<file path="src/rtl/axi4_lite_cmd_arbiter_if.sv">
`default_nettype none
// ---------------------------------------------------------------------------
// Module   : axi4_lite_cmd_arbiter_if
// Purpose  : Command port between the arbiter and the AXI4-Lite master.
// Revision : 1.0  initial release
// ---------------------------------------------------------------------------
interface axi4_lite_cmd_arbiter_if #(
    parameter int ADDR_W = 4,
    parameter int DATA_W = 32
);
    logic [ADDR_W-1:0] m_addr;
    logic              m_write;
    logic [DATA_W-1:0] m_wdata;
    logic              m_transfer;
    logic [DATA_W-1:0] m_rdata;
    logic              m_ready;

    modport master (
        output m_addr,
        output m_write,
        output m_wdata,
        output m_transfer,
        input  m_rdata,
        input  m_ready
    );

    modport slave (
        input  m_addr,
        input  m_write,
        input  m_wdata,
        input  m_transfer,
        output m_rdata,
        output m_ready
    );
endinterface
`default_nettype wire

</file>
<file path="src/rtl/axi4_lite_cmd_arbiter.sv">
`default_nettype none
// ---------------------------------------------------------------------------
// Module   : axi4_lite_cmd_arbiter
// Purpose  : Round-robin arbiter sharing one AXI4-Lite command port.
// Revision : 1.0  initial release
// ---------------------------------------------------------------------------
module axi4_lite_cmd_arbiter #(
    parameter int NUM_REQ     = 4,
    parameter int ADDR_W      = 4,
    parameter int DATA_W      = 32,
    parameter int TIMEOUT_CYC = 255
) (
    input  wire logic                      ACLK,
    input  wire logic                      ARESET,
    input  wire logic [NUM_REQ-1:0]        req,
    input  wire logic [NUM_REQ-1:0]        req_write,
    input  wire logic [NUM_REQ*ADDR_W-1:0] req_addr,
    input  wire logic [NUM_REQ*DATA_W-1:0] req_wdata,
    output logic      [NUM_REQ-1:0]        gnt,
    output logic      [NUM_REQ-1:0]        done,
    output logic      [DATA_W-1:0]         resp_rdata,
    output logic                           resp_err,
    output logic                           busy,
    axi4_lite_cmd_arbiter_if.master        m
);
    localparam int IDX_W = $clog2(NUM_REQ);
    localparam int CNT_W = $clog2(TIMEOUT_CYC + 1);

    typedef enum logic [1:0] {
        S_IDLE  = 2'd0,
        S_ISSUE = 2'd1,
        S_WAIT  = 2'd2,
        S_DONE  = 2'd3
    } state_t;

    state_t            r_state;
    state_t            w_next;
    logic [IDX_W-1:0]  r_rr_ptr;
    logic [IDX_W-1:0]  r_winner;
    logic [IDX_W-1:0]  w_win_idx;
    logic              w_found;
    logic [CNT_W-1:0]  r_cnt;
    logic              w_timeout;
    logic [ADDR_W-1:0] r_addr;
    logic              r_write;
    logic [DATA_W-1:0] r_wdata;
    logic [DATA_W-1:0] r_rdata;
    logic              r_err;

    assign w_timeout = (r_cnt == CNT_W'(TIMEOUT_CYC));

    // First requesting index at or above rr_ptr, wrapping modulo NUM_REQ.
    always_comb begin
        int j;
        j         = 0;
        w_found   = 1'b0;
        w_win_idx = r_rr_ptr;
        for (int i = 0; i < NUM_REQ; i++) begin
            j = int'(r_rr_ptr) + i;
            if (j >= NUM_REQ) begin
                j = j - NUM_REQ;
            end
            if (!w_found && req[IDX_W'(j)]) begin
                w_found   = 1'b1;
                w_win_idx = IDX_W'(j);
            end
        end
    end

    always_ff @(posedge ACLK or posedge ARESET) begin
        if (ARESET) begin
            r_state <= S_IDLE;
        end else begin
            r_state <= w_next;
        end
    end

    always_comb begin
        w_next = r_state;
        case (r_state)
            S_IDLE:  if (w_found) w_next = S_ISSUE;
            S_ISSUE: w_next = S_WAIT;
            S_WAIT:  if (m.m_ready || w_timeout) w_next = S_DONE;
            S_DONE:  w_next = S_IDLE;
            default: w_next = S_IDLE;
        endcase
    end

    always_ff @(posedge ACLK or posedge ARESET) begin
        if (ARESET) begin
            r_rr_ptr <= '0;
            r_winner <= '0;
            r_cnt    <= '0;
            r_addr   <= '0;
            r_write  <= 1'b0;
            r_wdata  <= '0;
            r_rdata  <= '0;
            r_err    <= 1'b0;
        end else begin
            case (r_state)
                S_IDLE: begin
                    if (w_found) begin
                        r_winner <= w_win_idx;
                        r_write  <= req_write[w_win_idx];
                        r_addr   <= req_addr[w_win_idx*ADDR_W +: ADDR_W];
                        r_wdata  <= req_wdata[w_win_idx*DATA_W +: DATA_W];
                    end
                end
                S_ISSUE: r_cnt <= '0;
                S_WAIT: begin
                    // Counter stops at TIMEOUT_CYC because WAIT is left there.
                    if (m.m_ready) begin
                        if (!r_write) begin
                            r_rdata <= m.m_rdata;
                        end
                        r_err <= 1'b0;
                    end else if (w_timeout) begin
                        r_err <= 1'b1;
                    end else begin
                        r_cnt <= r_cnt + CNT_W'(1);
                    end
                end
                S_DONE: begin
                    r_rr_ptr <= (r_winner == IDX_W'(NUM_REQ - 1)) ? '0
                                                                  : r_winner + IDX_W'(1);
                end
                default: ;
            endcase
        end
    end

    always_comb begin
        gnt  = '0;
        done = '0;
        if (r_state != S_IDLE) begin
            gnt[r_winner] = 1'b1;
        end
        if (r_state == S_DONE) begin
            done[r_winner] = 1'b1;
        end
    end

    assign busy         = (r_state != S_IDLE);
    assign resp_rdata   = r_rdata;
    assign resp_err     = r_err;
    assign m.m_addr     = r_addr;
    assign m.m_write    = r_write;
    assign m.m_wdata    = r_wdata;
    assign m.m_transfer = (r_state == S_ISSUE);

endmodule
`default_nettype wire

</file>
<file path="src/flat_wrapper.sv">
// flat-port wrapper written by rule: the top's interface ports become plain ports
module axi4_lite_cmd_arbiter_flat 
#(
    parameter int NUM_REQ     = 4,
    parameter int ADDR_W      = 4,
    parameter int DATA_W      = 32,
    parameter int TIMEOUT_CYC = 255
)
  (ACLK, ARESET, req, req_write, req_addr, req_wdata, gnt, done, resp_rdata, resp_err, busy, m_m_addr, m_m_write, m_m_wdata, m_m_transfer, m_m_rdata, m_m_ready);
  axi4_lite_cmd_arbiter_if #(.ADDR_W(ADDR_W), .DATA_W(DATA_W)) m_i ();
  input  wire logic ACLK;
  input  wire logic ARESET;
  input  wire logic [NUM_REQ-1:0] req;
  input  wire logic [NUM_REQ-1:0] req_write;
  input  wire logic [NUM_REQ*ADDR_W-1:0] req_addr;
  input  wire logic [NUM_REQ*DATA_W-1:0] req_wdata;
  output logic      [NUM_REQ-1:0] gnt;
  output logic      [NUM_REQ-1:0] done;
  output logic      [DATA_W-1:0] resp_rdata;
  output logic resp_err;
  output logic busy;
  output wire logic [$bits(m_i.m_addr)-1:0] m_m_addr;
  output wire logic [$bits(m_i.m_write)-1:0] m_m_write;
  output wire logic [$bits(m_i.m_wdata)-1:0] m_m_wdata;
  output wire logic [$bits(m_i.m_transfer)-1:0] m_m_transfer;
  input wire logic [$bits(m_i.m_rdata)-1:0] m_m_rdata;
  input wire logic [$bits(m_i.m_ready)-1:0] m_m_ready;
  assign m_m_addr = m_i.m_addr;
  assign m_m_write = m_i.m_write;
  assign m_m_wdata = m_i.m_wdata;
  assign m_m_transfer = m_i.m_transfer;
  assign m_i.m_rdata = m_m_rdata;
  assign m_i.m_ready = m_m_ready;
  axi4_lite_cmd_arbiter #(.NUM_REQ(NUM_REQ), .ADDR_W(ADDR_W), .DATA_W(DATA_W), .TIMEOUT_CYC(TIMEOUT_CYC)) u_core (.ACLK(ACLK), .ARESET(ARESET), .req(req), .req_write(req_write), .req_addr(req_addr), .req_wdata(req_wdata), .gnt(gnt), .done(done), .resp_rdata(resp_rdata), .resp_err(resp_err), .busy(busy), .m(m_i));
endmodule
</file>
<file path="config.mk">
export PLATFORM = ihp-sg13g2
export DESIGN_NAME = axi4_lite_cmd_arbiter_flat
export DESIGN_NICKNAME = d
export VERILOG_FILES = /design/src/rtl/axi4_lite_cmd_arbiter_if.sv /design/src/rtl/axi4_lite_cmd_arbiter.sv /design/src/flat_wrapper.sv
export SDC_FILE = /design/constraint.sdc
export NUM_CORES = 1
export LEC_CHECK = 0
export BUFFER_PORTS_ARGS = -buffer_cell sg13g2_buf_2
export CAP_MARGIN = 40
export CORE_MARGIN = 35
export CORE_UTILIZATION = 45
export CTS_CLUSTER_DIAMETER = 200
export CTS_CLUSTER_SIZE = 6
export DETAILED_ROUTE_END_ITERATION = 10
export PLACE_DENSITY = 0.87
export SYNTH_ARGS = -nofsm -noshare
export SYNTH_HDL_FRONTEND = slang
export SYNTH_SLANG_ARGS = --single-unit
export TNS_END_PERCENT = 10
</file>
<file path="constraint.sdc">
create_clock -name ACLK -period 3.68 [get_ports ACLK]
set_clock_uncertainty 0.1 [all_clocks]
set_input_delay 0.184 -clock ACLK [delete_from_list [all_inputs] [get_ports ACLK]]
set_output_delay 0.184 -clock ACLK [all_outputs]
set_load 0.02 [all_outputs]
</file>
* After elaboration in Yosys (flattened, before gate mapping)
Index checks and enable logic that the tools add are counted.
** Storage, ports and cells
- Word-level logic and storage cells :: 97
- Register bits :: 84
- Output and inout port bits :: 80
- Input port bits :: 187
** Operators by class
- Reductions and logical operators :: 17
- Add/sub/neg operators :: 9
- Muxes and demuxes :: 39
- Bitwise gates (word level) :: 1
- Shift-type cells :: 2
- $lt $le $gt $ge :: 11
- Eq/ne operators :: 9
** Operators by type and width (count)
- $shiftx A128 B8 Y32 :: 1
- $mux W2 :: 11
- $lt A2 B4 Y1 const B :: 4
- $mux W1 :: 16
- $mux W8 :: 2
- $pmux W8 S2 :: 1
- $shiftx A16 B5 Y4 :: 1
- $bmux W1 S2 :: 5
- $ge A3 B3 Y1 const B :: 3
- $add A8 B1 Y8 const B :: 1
- $eq A8 B8 Y1 const B :: 1
- $mux W4 :: 2
- $pmux W2 S4 :: 1
- $sub A2 B1 Y2 const B :: 4
- $add A2 B2 Y3 const B :: 2
- $eq A2 B2 Y1 const B :: 3
- $lt A2 B3 Y1 const B :: 2
- $reduce_and A2 Y1 :: 3
- $reduce_and A3 Y1 :: 2
- $reduce_bool A2 Y1 :: 3
- $logic_and A1 B1 Y1 :: 4
- $ne A2 B1 Y1 const B :: 2
- $ne A2 B2 Y1 const B :: 2
- $add A2 B1 Y3 const B :: 1
- other kinds (9) :: 11

* Depth between registers and ports, before layout
Gate-level depths: netlist of run 1.
- Depth after elaboration :: 17
- Mapped depth :: 10
- Gate-level depth less buffers :: 6

* Least setup slack after synthesis of run 1
Ideal clock, no wire load.
- Kind :: register to register
- Start :: register u_core.r_rr_ptr[1]
- End :: register u_core.r_addr[0], in the netlist u_core.m.m_addr[0]
- Cell stages (with the launch flop) :: 11
- Arrival :: 1018 ps
- Slack :: 2438 ps
- Required time :: 3456 ps
- Library setup time :: 124 ps
- Path buffers :: 4
- Period minus slack after synthesis :: 1242 ps
- Cells stage by stage :: dfrbpq_1 > buf_8 > nor3_2 > a21o_1 > o21ai_1 > buf_4 > buf_16 > buf_16 > mux2_1 > a22oi_1 > o21ai_1
** On the way
- Cells in the longest elaborated chain, start to end :: 16
- Elaborated cells between the ends (all ways) :: 43
- Those cells by class :: add/sub: 7; order compare: 4; shift: 1; mux: 24; reduce/logical: 7
** RTL lines
- start, declared :: RTL line axi4_lite_cmd_arbiter.sv:38 : logic [IDX_W-1:0] r_rr_ptr;
- start signal, assigned :: RTL line axi4_lite_cmd_arbiter.sv:124 : r_rr_ptr <= (r_winner == IDX_W'(NUM_REQ - 1)) ? '0
- parallel branches: the longest is 16 deep, another holds $add A2 B1 Y3
- end signal, assigned :: RTL line axi4_lite_cmd_arbiter.sv:105 : r_addr <= req_addr[w_win_idx*ADDR_W +: ADDR_W];
- end, declared :: RTL line axi4_lite_cmd_arbiter.sv:44 : logic [ADDR_W-1:0] r_addr;
Several ways; the timed one is not identified. The select of a mux whose other input is x is not followed.
A chain may end at the register's enable or synchronous reset.

* Worst setup path after layout of run 1
- Start :: register u_core.r_rr_ptr[1]
- End :: register u_core.r_wdata[9], in the netlist u_core.m.m_wdata[9]
** On the way
- Cells in the longest elaborated chain, start to end :: 16
- Elaborated cells between the ends (all ways) :: 43
- Those cells by class :: add/sub: 7; order compare: 4; shift: 1; mux: 24; reduce/logical: 7
** RTL lines
- parallel branches: the longest is 16 deep, another holds $add A2 B1 Y3
- end signal, assigned :: RTL line axi4_lite_cmd_arbiter.sv:106 : r_wdata <= req_wdata[w_win_idx*DATA_W +: DATA_W];
- end, declared :: RTL line axi4_lite_cmd_arbiter.sv:46 : logic [DATA_W-1:0] r_wdata;
Several ways; the timed one is not identified. The select of a mux whose other input is x is not followed.

==> out/results.ini, run 1 <==
[yosys]
synth-simple-area-share_pct=5.850
syn_avg_cell_area_um2=19.96
syn-num-nets=616
synth-seq-area-share_pct=48.07
synth.area.top_cells=dfrbpq_1 48%, mux2_1 23%, a22oi_1 4.7%
synth_top_area_cell=dfrbpq_1
synthMuxAreaShare_pct=22.68
synth_warnings=1
synth_top_area_share_pct=48.07
synth_xor_area_share_pct=0
synth_comb_area_leader=multiplexers
syn_area_um2=8562
synth_compound_area_share_pct=12.23
ys_types=29
ys_seq_elements=84
syn_inst=429

[power]
p_per_area_nw_per_um2=365.9
power_mw=4.251
ir_drop_mv=4.819
power_leakage_nw=515.8

[critical_path]
cp.required_ps=3800
max_stage_delay_ps=420
cpMaxStageDelayCell=o21ai_1
cp-end-kind=flop
crit_chain=nor3_2, a21o_1, o21ai_1, buf_1, buf_1, mux2_1, a22oi_1, o21ai_1
crit_arrival_ps=2130
r2r-start=u_core.r_rr_ptr[1]
worstSetupPathType=flop to flop
cp_max_fo=8
startpoint_type=flop
cp-startpoint=u_core.r_rr_ptr[1]

[route]
drt-pass1-iter-count=5
wl_um=29500
wl_metal4_um=1142
viasPerCell=5.948
ant_nets=0
wl_metal3_um=13200
drt-metal2-wl_um=15160
drt_iter0_drc=323
vias=4592
drc=0
wl_per_cell_um=38.21

[global_routing]
grt.overflow.total=0
grt_use_total_pct=8.699
grt_pass1_wl_um=39530
grt_max_degree=17
antenna_found_initial=0
grt_pass1_vias=4561

[cells_and_area]
final_cell_mix=266 x buf_2, 107 x mux2_1, 84 x dfrbpq_1, 57 x inv_1, 45 x buf_1
nFillCells=841
drive_gt1_share_pct=37.56
finalNetCount=949
antenna_cells=0
finalInstanceArea_um2=11620
syn_to_final_growth_pct=35.69
mostFrequentLayoutCell=buf_2

[clock_tree]
clkSinkCount=84
cts_resized=0
cts_buffers=17
cts_tree=built
cts.clk_slew.worst_paths_ps=40
ctsRootBufferMaster=buf_4
insertion_delay_ps=330
h-tree-depth=4
post_cts.repair.setup_buffers=0
cts_buffer_depth=2
hold_buffers=34

[timing]
slew_headroom_pct=78.81
rsz0062_at_grt=no
fin_hold_ws_ps=39.52
fin_tns_setup_ps=0
finalCritPeriodShare_pct=54.63
hold_viol=0
period_minus_slack_ps=2010
fmax_mhz=497.4
drv_fanout=1
drv_slew=0
worst_slew_pin_slew_ps=531.4
setup_violations=0

[floorplan]
die_x_um=207.9
n_tap_cell=0
rows=35
initial_utilization_pct=46.98
die_h_um=207.9
ioPinCount=267
die_area_um2=43240
core-area_um2=18230

[job]
maxCapViolations=0

[min_path]
hold_class=primary input to flop
min_from=req_wdata[110]

[placement]
io_buffers=266
hpwl_um=23260
gp_congestion=0.6352
dpl_cell_area_um2=10610

[outcome]
outcome=finished, violations left
failed_checks=fanout limit

## synthesized netlist by cell type
master and n:
o21ai_1 44, mux2_1 107, a221oi_1 6, nand3_1 3, nand2_1 13, nor3_2 2, nor2b_2 1, and3_1 1
inv_1 45, a21oi_1 12, dfrbpq_1 84, buf_8 6, nor2b_1 2, or2_1 2, nor4_1 1, buf_16 8
or4_1 2, nand2b_1 4, inv_2 2, buf_4 9, nor3_1 4, nand2_2 1, buf_1 6, buf_2 2
a22oi_1 37, nor2_2 1, a21o_1 4, and2_1 3, nor2_1 17
## cells by family (layout without fill, tap and decap cells)
kind of cell,after synthesis,in the layout
AO/OA/AOI/OAI,103,103
AND/OR/NAND/NOR,57,57
multiplexers,107,107
buffers and inverters,78,421
flip-flops,84,84
## final timing paths
| kind | to | slack, ps | cells past startpoint |
|---|---|---|---|
| setup / recovery | u_core.m.m_wdata[9] | 1670 | 8 |
| hold / removal | u_core.m.m_wdata[14] | 40 | 4 |
| setup reg to reg | u_core.m.m_wdata[9] | 1670 | 8 |
| hold reg to reg | u_core.resp_err | 190 | 2 |
| max in group asynchronous | u_core.r_cnt[2] | 2100 | 7 |
| min in group asynchronous | u_core.resp_rdata[30] | 350 | 3 |
## flip-flops by register name, indices dropped and copies added (netlist names)
signal	count
u_core.r_rr_ptr	2
u_core.r_cnt	8
u_core.m.m_wdata	32
u_core.resp_rdata	32
u_core.m.m_addr	4
u_core.r_state	2
u_core.r_winner	2
u_core.resp_err	1
u_core.m.m_write	1
## power breakdown
group	internal [mW]	total, mW	switching (mW)
clock network	0.337	0.589	0.251
logic	0.752	1.67	0.922
registers	1.82	1.99	0.170
total	2.91	4.25	1.34
## critical path, delay by kind of cell, from the launching register on
family          cells  cell delay [ps]
buf+inv             2              540
mux                 1              210
compound gates      4              680
simple gates        1               60
flops               1              280
## stage by stage
stage          util [%]  instances  setup WS (ps)
2_1_floorplan         -        429           1733
3_3_place_gp      58.19        709           1704
3_5_place_dp      58.19        709           1602
4_1_cts           63.74        772           1636
5_1_grt           63.74        772           1497
6_report          63.74        772           1670
## cell type report
| type | count | area (um^2) | share of cell area (%) |
|---|---|---|---|
| Inverter | 47 | 259.5 | 2.233 |
| Clock buffer | 17 | 391.9 | 3.373 |
| Clock inverter | 12 | 65.32 | 0.5622 |
| Multi-Input combinational cell | 267 | 3491 | 30.05 |
| Timing Repair Buffer | 345 | 3295 | 28.36 |
| Sequential cell | 84 | 4115 | 35.42 |
## routing by layer
metal   GRT usage, %  vias to the layer above  share of wire [%]
Metal5             0                        -                  0
Metal4        0.3053                        0                3.9
Metal3         13.60                      171                 45
Metal2         21.76                     2163                 51
Metal1             -                     2258                  -
(Power assumes the default switching activity.)
==> run 2, diff against run 1 <==
--- a/config.mk
+++ b/config.mk
@@ -8,7 +8,7 @@
 export BUFFER_PORTS_ARGS = -buffer_cell sg13g2_buf_2
 export CAP_MARGIN = 40
 export CORE_MARGIN = 35
-export CORE_UTILIZATION = 45
+export CORE_UTILIZATION = 43
 export CTS_CLUSTER_DIAMETER = 200
 export CTS_CLUSTER_SIZE = 6
 export DETAILED_ROUTE_END_ITERATION = 10
==> constraint.sdc (replaced) <==
create_clock -name ACLK -period 1.6 [get_ports ACLK]
set_clock_uncertainty 0.1 [all_clocks]
set_input_delay 0.08 -clock ACLK [delete_from_list [all_inputs] [get_ports ACLK]]
set_output_delay 0.08 -clock ACLK [all_outputs]
set_load 0.02 [all_outputs]
==> run 2 against run 1 <==
Cell count rose by 17%. Highest routed layer is now Metal5. Fmax rose by 32%. Non-clock buffer count rose by 128. Critical path type unchanged. Sequential share of layout area fell by 6.1 points. Largest power group unchanged. The run still ends with fanout limit unresolved. Sequential power rose by 130%.
==> out/results.ini, run 2 (synthesized netlist as in run 1, its figures left out) <==
[outcome]
failed_checks=fanout limit
outcome=finished, violations left

[cells_and_area]
final_cell_mix=280 x buf_2, 151 x dlygate4sd3_1, 107 x mux2_1, 84 x dfrbpq_1, 56 x inv_1
final_core_util_pct=73.40  ; +9.7 points
finalNetCount=1077  ; +13%
mostFrequentLayoutCell=buf_2
drive_gt1_share_pct=34.44  ; -3.1 points
instances_no_fill=900  ; +17%
antenna_cells=0  ; unchanged
finalInstanceArea_um2=14050  ; +21%
syn_to_final_growth_pct=64.06

[placement]
hpwl_um=23030  ; -1.0%
gp_congestion=0.6221  ; -2.1%
io_buffers=266  ; unchanged
place_ws_ps=119.9  ; -1482 ps
placedCellCount=720  ; +1.6%
dpl_cell_area_um2=10760  ; +1.4%

[route]
wl_metal3_um=13940  ; +5.7%
vias=5584  ; +22%
highest_layer=Metal5
wl_per_cell_um=40.67  ; +6.4%
ant_nets=0  ; unchanged
wl_um=36600  ; +24%
drc=0  ; unchanged
viasPerCell=6.204  ; +4.3%
drt-metal2-wl_um=19310  ; +27%
drt-pass1-iter-count=5  ; unchanged
drt_iter0_drc=547  ; +69%
wl_metal4_um=3326  ; +190%

[power]
net-switching-power_mw=3.440  ; +160%
power_leakage_nw=487.8  ; -5.4%
ir_drop_mv=6.596  ; +37%
seqPwrFrac_pct=41.2  ; -5.6 points
swShare_pct=30.93  ; -0.68 points
combPwrFrac_pct=38.6  ; -0.8 points
p_per_area_nw_per_um2=792.0  ; +120%
p_int_mw=7.684  ; +160%
power_frac_clock_pct=20.2  ; +6.3 points

[critical_path]
cp.required_ps=1670  ; -2130 ps
cp_max_fo=8  ; unchanged
crit_arrival_ps=1590  ; -540 ps
crit_family=compound AO/OA/AOI/OAI gates
worstSetupPathType=flop to flop
crit_buf_inv=2  ; unchanged
startpoint_type=flop
crit_chain=nor3_2, a21o_1, o21ai_1, buf_2, buf_1, mux2_1, a22oi_1, o21ai_1
cpMaxStageDelayCell=dfrbpq_1
cp-end-kind=flop
critPathMostFrequentCell=o21ai_1
max_stage_delay_ps=250  ; -170 ps

[timing]
period_minus_slack_ps=1521  ; -489.5 ps
worst_slew_pin_slew_ps=243.8  ; -287.6 ps
setup_violations=0  ; unchanged
setup_slack_ps=79.24  ; -1590 ps
slew_headroom_pct=90.28  ; +11 points
drv_fanout=1  ; unchanged
hold_viol=0  ; unchanged
rsz0062_at_grt=yes
drv_slew=0  ; unchanged
fmax_mhz=657.6  ; +32%
finalCritPeriodShare_pct=95.05  ; +40 points

[floorplan]
die_x_um=211.1  ; +1.5%
rows=36  ; +2.9%
initial_utilization_pct=44.74  ; -2.2 points
die_h_um=211.1  ; +1.5%
ioPinCount=267  ; unchanged
die_area_um2=44570  ; +3.1%
core-area_um2=19140  ; +5.0%
n_tap_cell=0  ; unchanged

[clock_tree]
cts.clk_slew.worst_paths_ps=30  ; about the same
insertion_delay_ps=290  ; -40 ps
cts_buffers=17  ; unchanged
cts_buffer_depth=2  ; unchanged
h-tree-depth=4  ; unchanged
clkSinkCount=84  ; unchanged
ctsRootBufferMaster=buf_8
cts_tree=built

[job]
maxCapViolations=0  ; unchanged

[global_routing]
grt_pass1_vias=5396  ; +18%
grt_pass1_wl_um=49690  ; +26%
antenna_found_initial=0  ; unchanged
grt_max_degree=17  ; unchanged
grt.overflow.total=0  ; unchanged
grt_use_total_pct=10.46  ; +1.8 points

[min_path]
hold_class=primary input to flop

[run 2: cell count changes in the layout (fill, tap and decap cells not counted)]
cell           previous run  this run
inv_1                    57        56
dlygate4sd3_1            34       151
inv_2                     2         3
buf_2                   266       280
buf_4                     1         3
buf_16                    0        16
buf_1                    45        37
buf_8                    16         3
[run 2: what timing repair did]
item	4_1_cts	5_1_grt
setup endpoints to repair	0	16
resized for setup	0	6
endpoints found under the hold margin	72	0
setup buffers	0	0
hold buffers	151	0
[run 2: cell type report]
class / count / area [um^2]
Clock buffer: 17 / 749.3
Clock inverter: 12 / 65.32
Fill cell: 714 / 5091
Inverter: 47 / 261.3
Multi-Input combinational cell: 267 / 3491
Sequential cell: 84 / 4115
Timing Repair Buffer: 473 / 5365
[run 2: layer usage]
metal	GRT usage, %	up-vias
Metal4	1.922	8
Metal3	13.91	362
Metal2	27.65	2699
Metal5	0	-
Metal1	-	2515
[run 2: worst register-to-register path, stage by stage, from the launching register on]
cell      delay (ps)
dfrbpq_1         250
nor3_2            60
a21o_1           110
o21ai_1          100
buf_2            170
buf_1            180
mux2_1           210
a22oi_1          150
o21ai_1           70
[run 2: per-stage QoR]
step / hold WS [ps] / setup TNS (ps) / power, mW
6_report: 4.514 / 0 / 11.12
5_1_grt: 4.404 / -12.65 / 11.55
2_1_floorplan: 109.1 / 0 / 7.289
4_1_cts: -0.006800 / 0 / 10.91
3_5_place_dp: 170.9 / 0 / 8.433
3_3_place_gp: 170.0 / 0 / 8.337
[run 2: power groups by stage]
stage / clock network, mW / registers, mW / logic, mW
final: 2.25 / 4.58 / 4.30
after global routing: 2.35 / 4.64 / 4.56
after CTS: 2.23 / 4.54 / 4.13
after detailed placement: 0 / 4.55 / 3.88
after global placement: 0 / 4.52 / 3.82
after floorplan: 0 / 4.94 / 2.35
[run 2: final timing paths]
path                       cells after the start  slack (ps)                 start               endpoint
max                                            8          80    u_core.r_rr_ptr[1]   u_core.m.m_wdata[24]
min                                            4           5         req_wdata[22]   u_core.m.m_wdata[22]
max reg2reg                                    8          80    u_core.r_rr_ptr[1]   u_core.m.m_wdata[24]
min reg2reg                                    2         200  u_core.m.m_wdata[15]   u_core.m.m_wdata[15]
max in group asynchronous                      5         520                ARESET   u_core.resp_rdata[0]
min in group asynchronous                      3         330                ARESET  u_core.resp_rdata[21]
==> run 3, diff against run 2 <==
--- a/config.mk
+++ b/config.mk
@@ -5,14 +5,15 @@
 export SDC_FILE = /design/constraint.sdc
 export NUM_CORES = 1
 export LEC_CHECK = 0
+export ABC_AREA = 1
 export BUFFER_PORTS_ARGS = -buffer_cell sg13g2_buf_2
 export CAP_MARGIN = 40
 export CORE_MARGIN = 35
-export CORE_UTILIZATION = 43
+export CORE_UTILIZATION = 45
 export CTS_CLUSTER_DIAMETER = 200
 export CTS_CLUSTER_SIZE = 6
 export DETAILED_ROUTE_END_ITERATION = 10
-export PLACE_DENSITY = 0.87
+export PLACE_DENSITY = 0.83
 export SYNTH_ARGS = -nofsm -noshare
 export SYNTH_HDL_FRONTEND = slang
 export SYNTH_SLANG_ARGS = --single-unit
==> constraint.sdc (replaced) <==
create_clock -name ACLK -period 1.9 [get_ports ACLK]
set_clock_uncertainty 0.1 [all_clocks]
set_input_delay 0.095 -clock ACLK [delete_from_list [all_inputs] [get_ports ACLK]]
set_output_delay 0.095 -clock ACLK [all_outputs]
set_load 0.02 [all_outputs]
==> run 3 against run 2 <==
The flow still finishes with violations (fanout limit). First-iteration DRC count shrank 33%. Count of clock-buffer cells in the layout is the same. Worst setup slack lost 18 ps. Utilization shrank 9.1 points. Sequential cell count is the same. Critical path depth grew 10. Via count grew 11%. Non-clock buffer count shrank 77. Global-route usage shrank 1.3 points. Sequential share of layout area shrank 1.0 points. Largest cell class is now multi-input gates. Highest routed layer is now Metal4.
==> out/results.ini, run 3 <==
[outcome]
outcome=finished, violations left
failed_checks=fanout limit

[global_routing]
grt.overflow.total=0  ; unchanged
grt_use_total_pct=9.197  ; -1.3 points
grt_pass1_wl_um=50900  ; +2.4%
grt_pass1_vias=6258  ; +16%
antenna_found_initial=1  ; +1
grt_max_degree=17  ; unchanged

[job]
maxCapViolations=0  ; unchanged

[route]
drt_iter0_drc=367  ; -33%
wl_per_cell_um=32.42  ; -20%
drc=0  ; unchanged
viasPerCell=5.596  ; -9.8%
vias=6200  ; +11%
ant_nets=0  ; unchanged
wl_um=35930  ; -1.8%
drt-pass1-iter-count=4  ; -1

[critical_path]
worstSetupPathType=flop to flop
cp-end-kind=flop
startpoint_type=flop
crit_arrival_ps=1910  ; +320 ps
cp_max_fo=8  ; unchanged
cp.required_ps=1970  ; +300 ps

[clock_tree]
clkSinkCount=84  ; unchanged
cts_buffer_depth=2  ; unchanged
ctsRootBufferMaster=buf_8
cts_buffers=17  ; unchanged
cts.clk_slew.worst_paths_ps=30  ; about the same
h-tree-depth=4  ; unchanged
insertion_delay_ps=290  ; about the same
cts_tree=built

[timing]
worst_slew_pin_slew_ps=402.6  ; +158.8 ps
hold_viol=0  ; unchanged
fin_hold_ws_ps=30.41  ; +25.89 ps
rsz0062_at_grt=yes
setup_slack_ps=61.67  ; -17.57 ps
finalCritPeriodShare_pct=96.75  ; +1.7 points
period_minus_slack_ps=1838  ; +317.6 ps
setup_violations=0  ; unchanged
fmax_mhz=544.0  ; -17%
drv_fanout=1  ; unchanged
slew_headroom_pct=83.94  ; -6.3 points
drv_slew=0  ; unchanged

[floorplan]
die_h_um=223.7  ; +6.0%
n_tap_cell=0  ; unchanged
initial_utilization_pct=46.93  ; +2.2 points
rows=39  ; +8.3%
core-area_um2=22640  ; +18%
die_x_um=223.7  ; +6.0%
ioPinCount=267  ; unchanged
die_area_um2=50030  ; +12%

[yosys]
syn_area_um2=10630  ; +24%
synthFlopType=dfrbpq_1
syn-num-nets=917  ; +49%
ys_types=28  ; -3.4%
syn_inst=730  ; +70%
synth_warnings=1  ; unchanged
synth-seq-area-share_pct=38.72  ; -9.3 points
synth.area.top_cells=dfrbpq_1 39%, nand3_1 13%, nand2_2 8.8%
synth_common_cells=157 x nand3_1, 97 x nand2_1, 95 x inv_1
yosysMostFrequentCell=nand3_1
synth_top_area_share_pct=38.72  ; -9.3 points
syn_avg_cell_area_um2=14.56  ; -27%
synth_top_area_cell=dfrbpq_1
ys_seq_elements=84  ; unchanged

[cells_and_area]
mostFrequentLayoutCell=buf_2
final_cell_mix=287 x buf_2, 157 x nand3_1, 106 x inv_1, 92 x nand2_2, 91 x nand2_1
syn_to_final_growth_pct=37.03
final_core_util_pct=64.31  ; -9.1 points
antenna_cells=0  ; unchanged
finalNetCount=1285  ; +19%
drive_gt1_share_pct=43.23  ; +8.8 points

[placement]
io_buffers=266  ; unchanged
place_ws_ps=-12.14  ; -132.1 ps
hpwl_um=28850  ; +25%
gp_congestion=0.6144  ; -1.2%

[min_path]
hold_class=primary input to flop

[run 3: cell count changes after synthesis, sizes merged, moves of 5 or more]
| cell | before | now |
|---|---|---|
| nor2 | 18 | 13 |
| a22oi | 37 | 1 |
| a221oi | 6 | 0 |
| buf | 31 | 47 |
| o21ai | 44 | 9 |
| inv | 47 | 99 |
| nand3 | 3 | 157 |
| nand2b | 4 | 76 |
| nor3 | 6 | 12 |
| mux2 | 107 | 32 |
| nand2 | 14 | 183 |
[run 3: final cells by class]
cell class              instances  area, um^2
clock buffers                  17       749.3
clock inverters                12       65.32
fillers                      1127        8081
inverters                      99       558.8
multi-input cells             500        5118
flip-flops and latches         84        4119
repair buffers                396        3952
[run 3: final timing paths]
path	slack (ps)	to	start	cells past startpoint
worst max-delay path	60	u_core.m.m_wdata[19]	u_core.r_rr_ptr[0]	18
worst min-delay path	30	u_core.m.m_wdata[22]	req_wdata[54]	6
worst max register to register	60	u_core.m.m_wdata[19]	u_core.r_rr_ptr[0]	18
worst min register to register	190	u_core.r_cnt[3]	u_core.r_cnt[3]	2
max in group asynchronous	900	u_core.resp_rdata[5]	ARESET	5
min in group asynchronous	100	u_core.resp_rdata[18]	ARESET	2
[run 3: timing repair]
action	4_1_cts	5_1_grt
setup buffers	0	1
pin swaps	0	8
gates resized for setup	1	27
setup endpoints to repair	3	30
hold endpoints to repair	36	0
hold buffers	33	0
[run 3: metrics by stage]
step	setup TNS, ps	instances	area [um^2]
6_report	0	1108	14560
5_1_grt	-264.2	1108	14560
4_1_cts	0	1107	14450
3_5_place_dp	-15.09	1045	13100
3_3_place_gp	0	1044	13090
2_1_floorplan	0	730	10630
[run 3: critical path, cell delays in order, from the launching register on]
cell and delay [ps]:
dfrbpq_2 260, inv_8 50, nand2_1 60, nand2_1 60
nand2_1 50, nand2_2 70, nor2_2 70, nand4_1 180
buf_1 120, nand2_2 40, nand2_2 60, buf_4 110
buf_2 100, buf_4 100, nand3_1 50, nand3_1 110
nand2_2 60, nand2_2 50, nand2_2 30
[run 3: logic make-up after synthesis]
kind of cell	count (synthesis)	share of synthesized area, %
flip-flops	84	38.72
AO/OA/AOI/OAI	21	1.844
AND/OR/NAND/NOR	444	40.24
multiplexers	32	5.464
XOR/XNOR	3	0.4098
buffers and inverters	146	13.32
[run 3: routing by layer]
layer / vias to the layer above / track usage (%) / routed length [um]
Metal1: 3123 / - / -
Metal2: 2899 / 23.74 / 19490
Metal3: 178 / 13.88 / 15090
Metal4: 0 / 0.2030 / 1341
Metal5: - / 0 / 0
Power of run 3 is left out: the tool's default activity adds up to more than one toggle a clock period on the data nets, which glitch-free logic cannot reach.
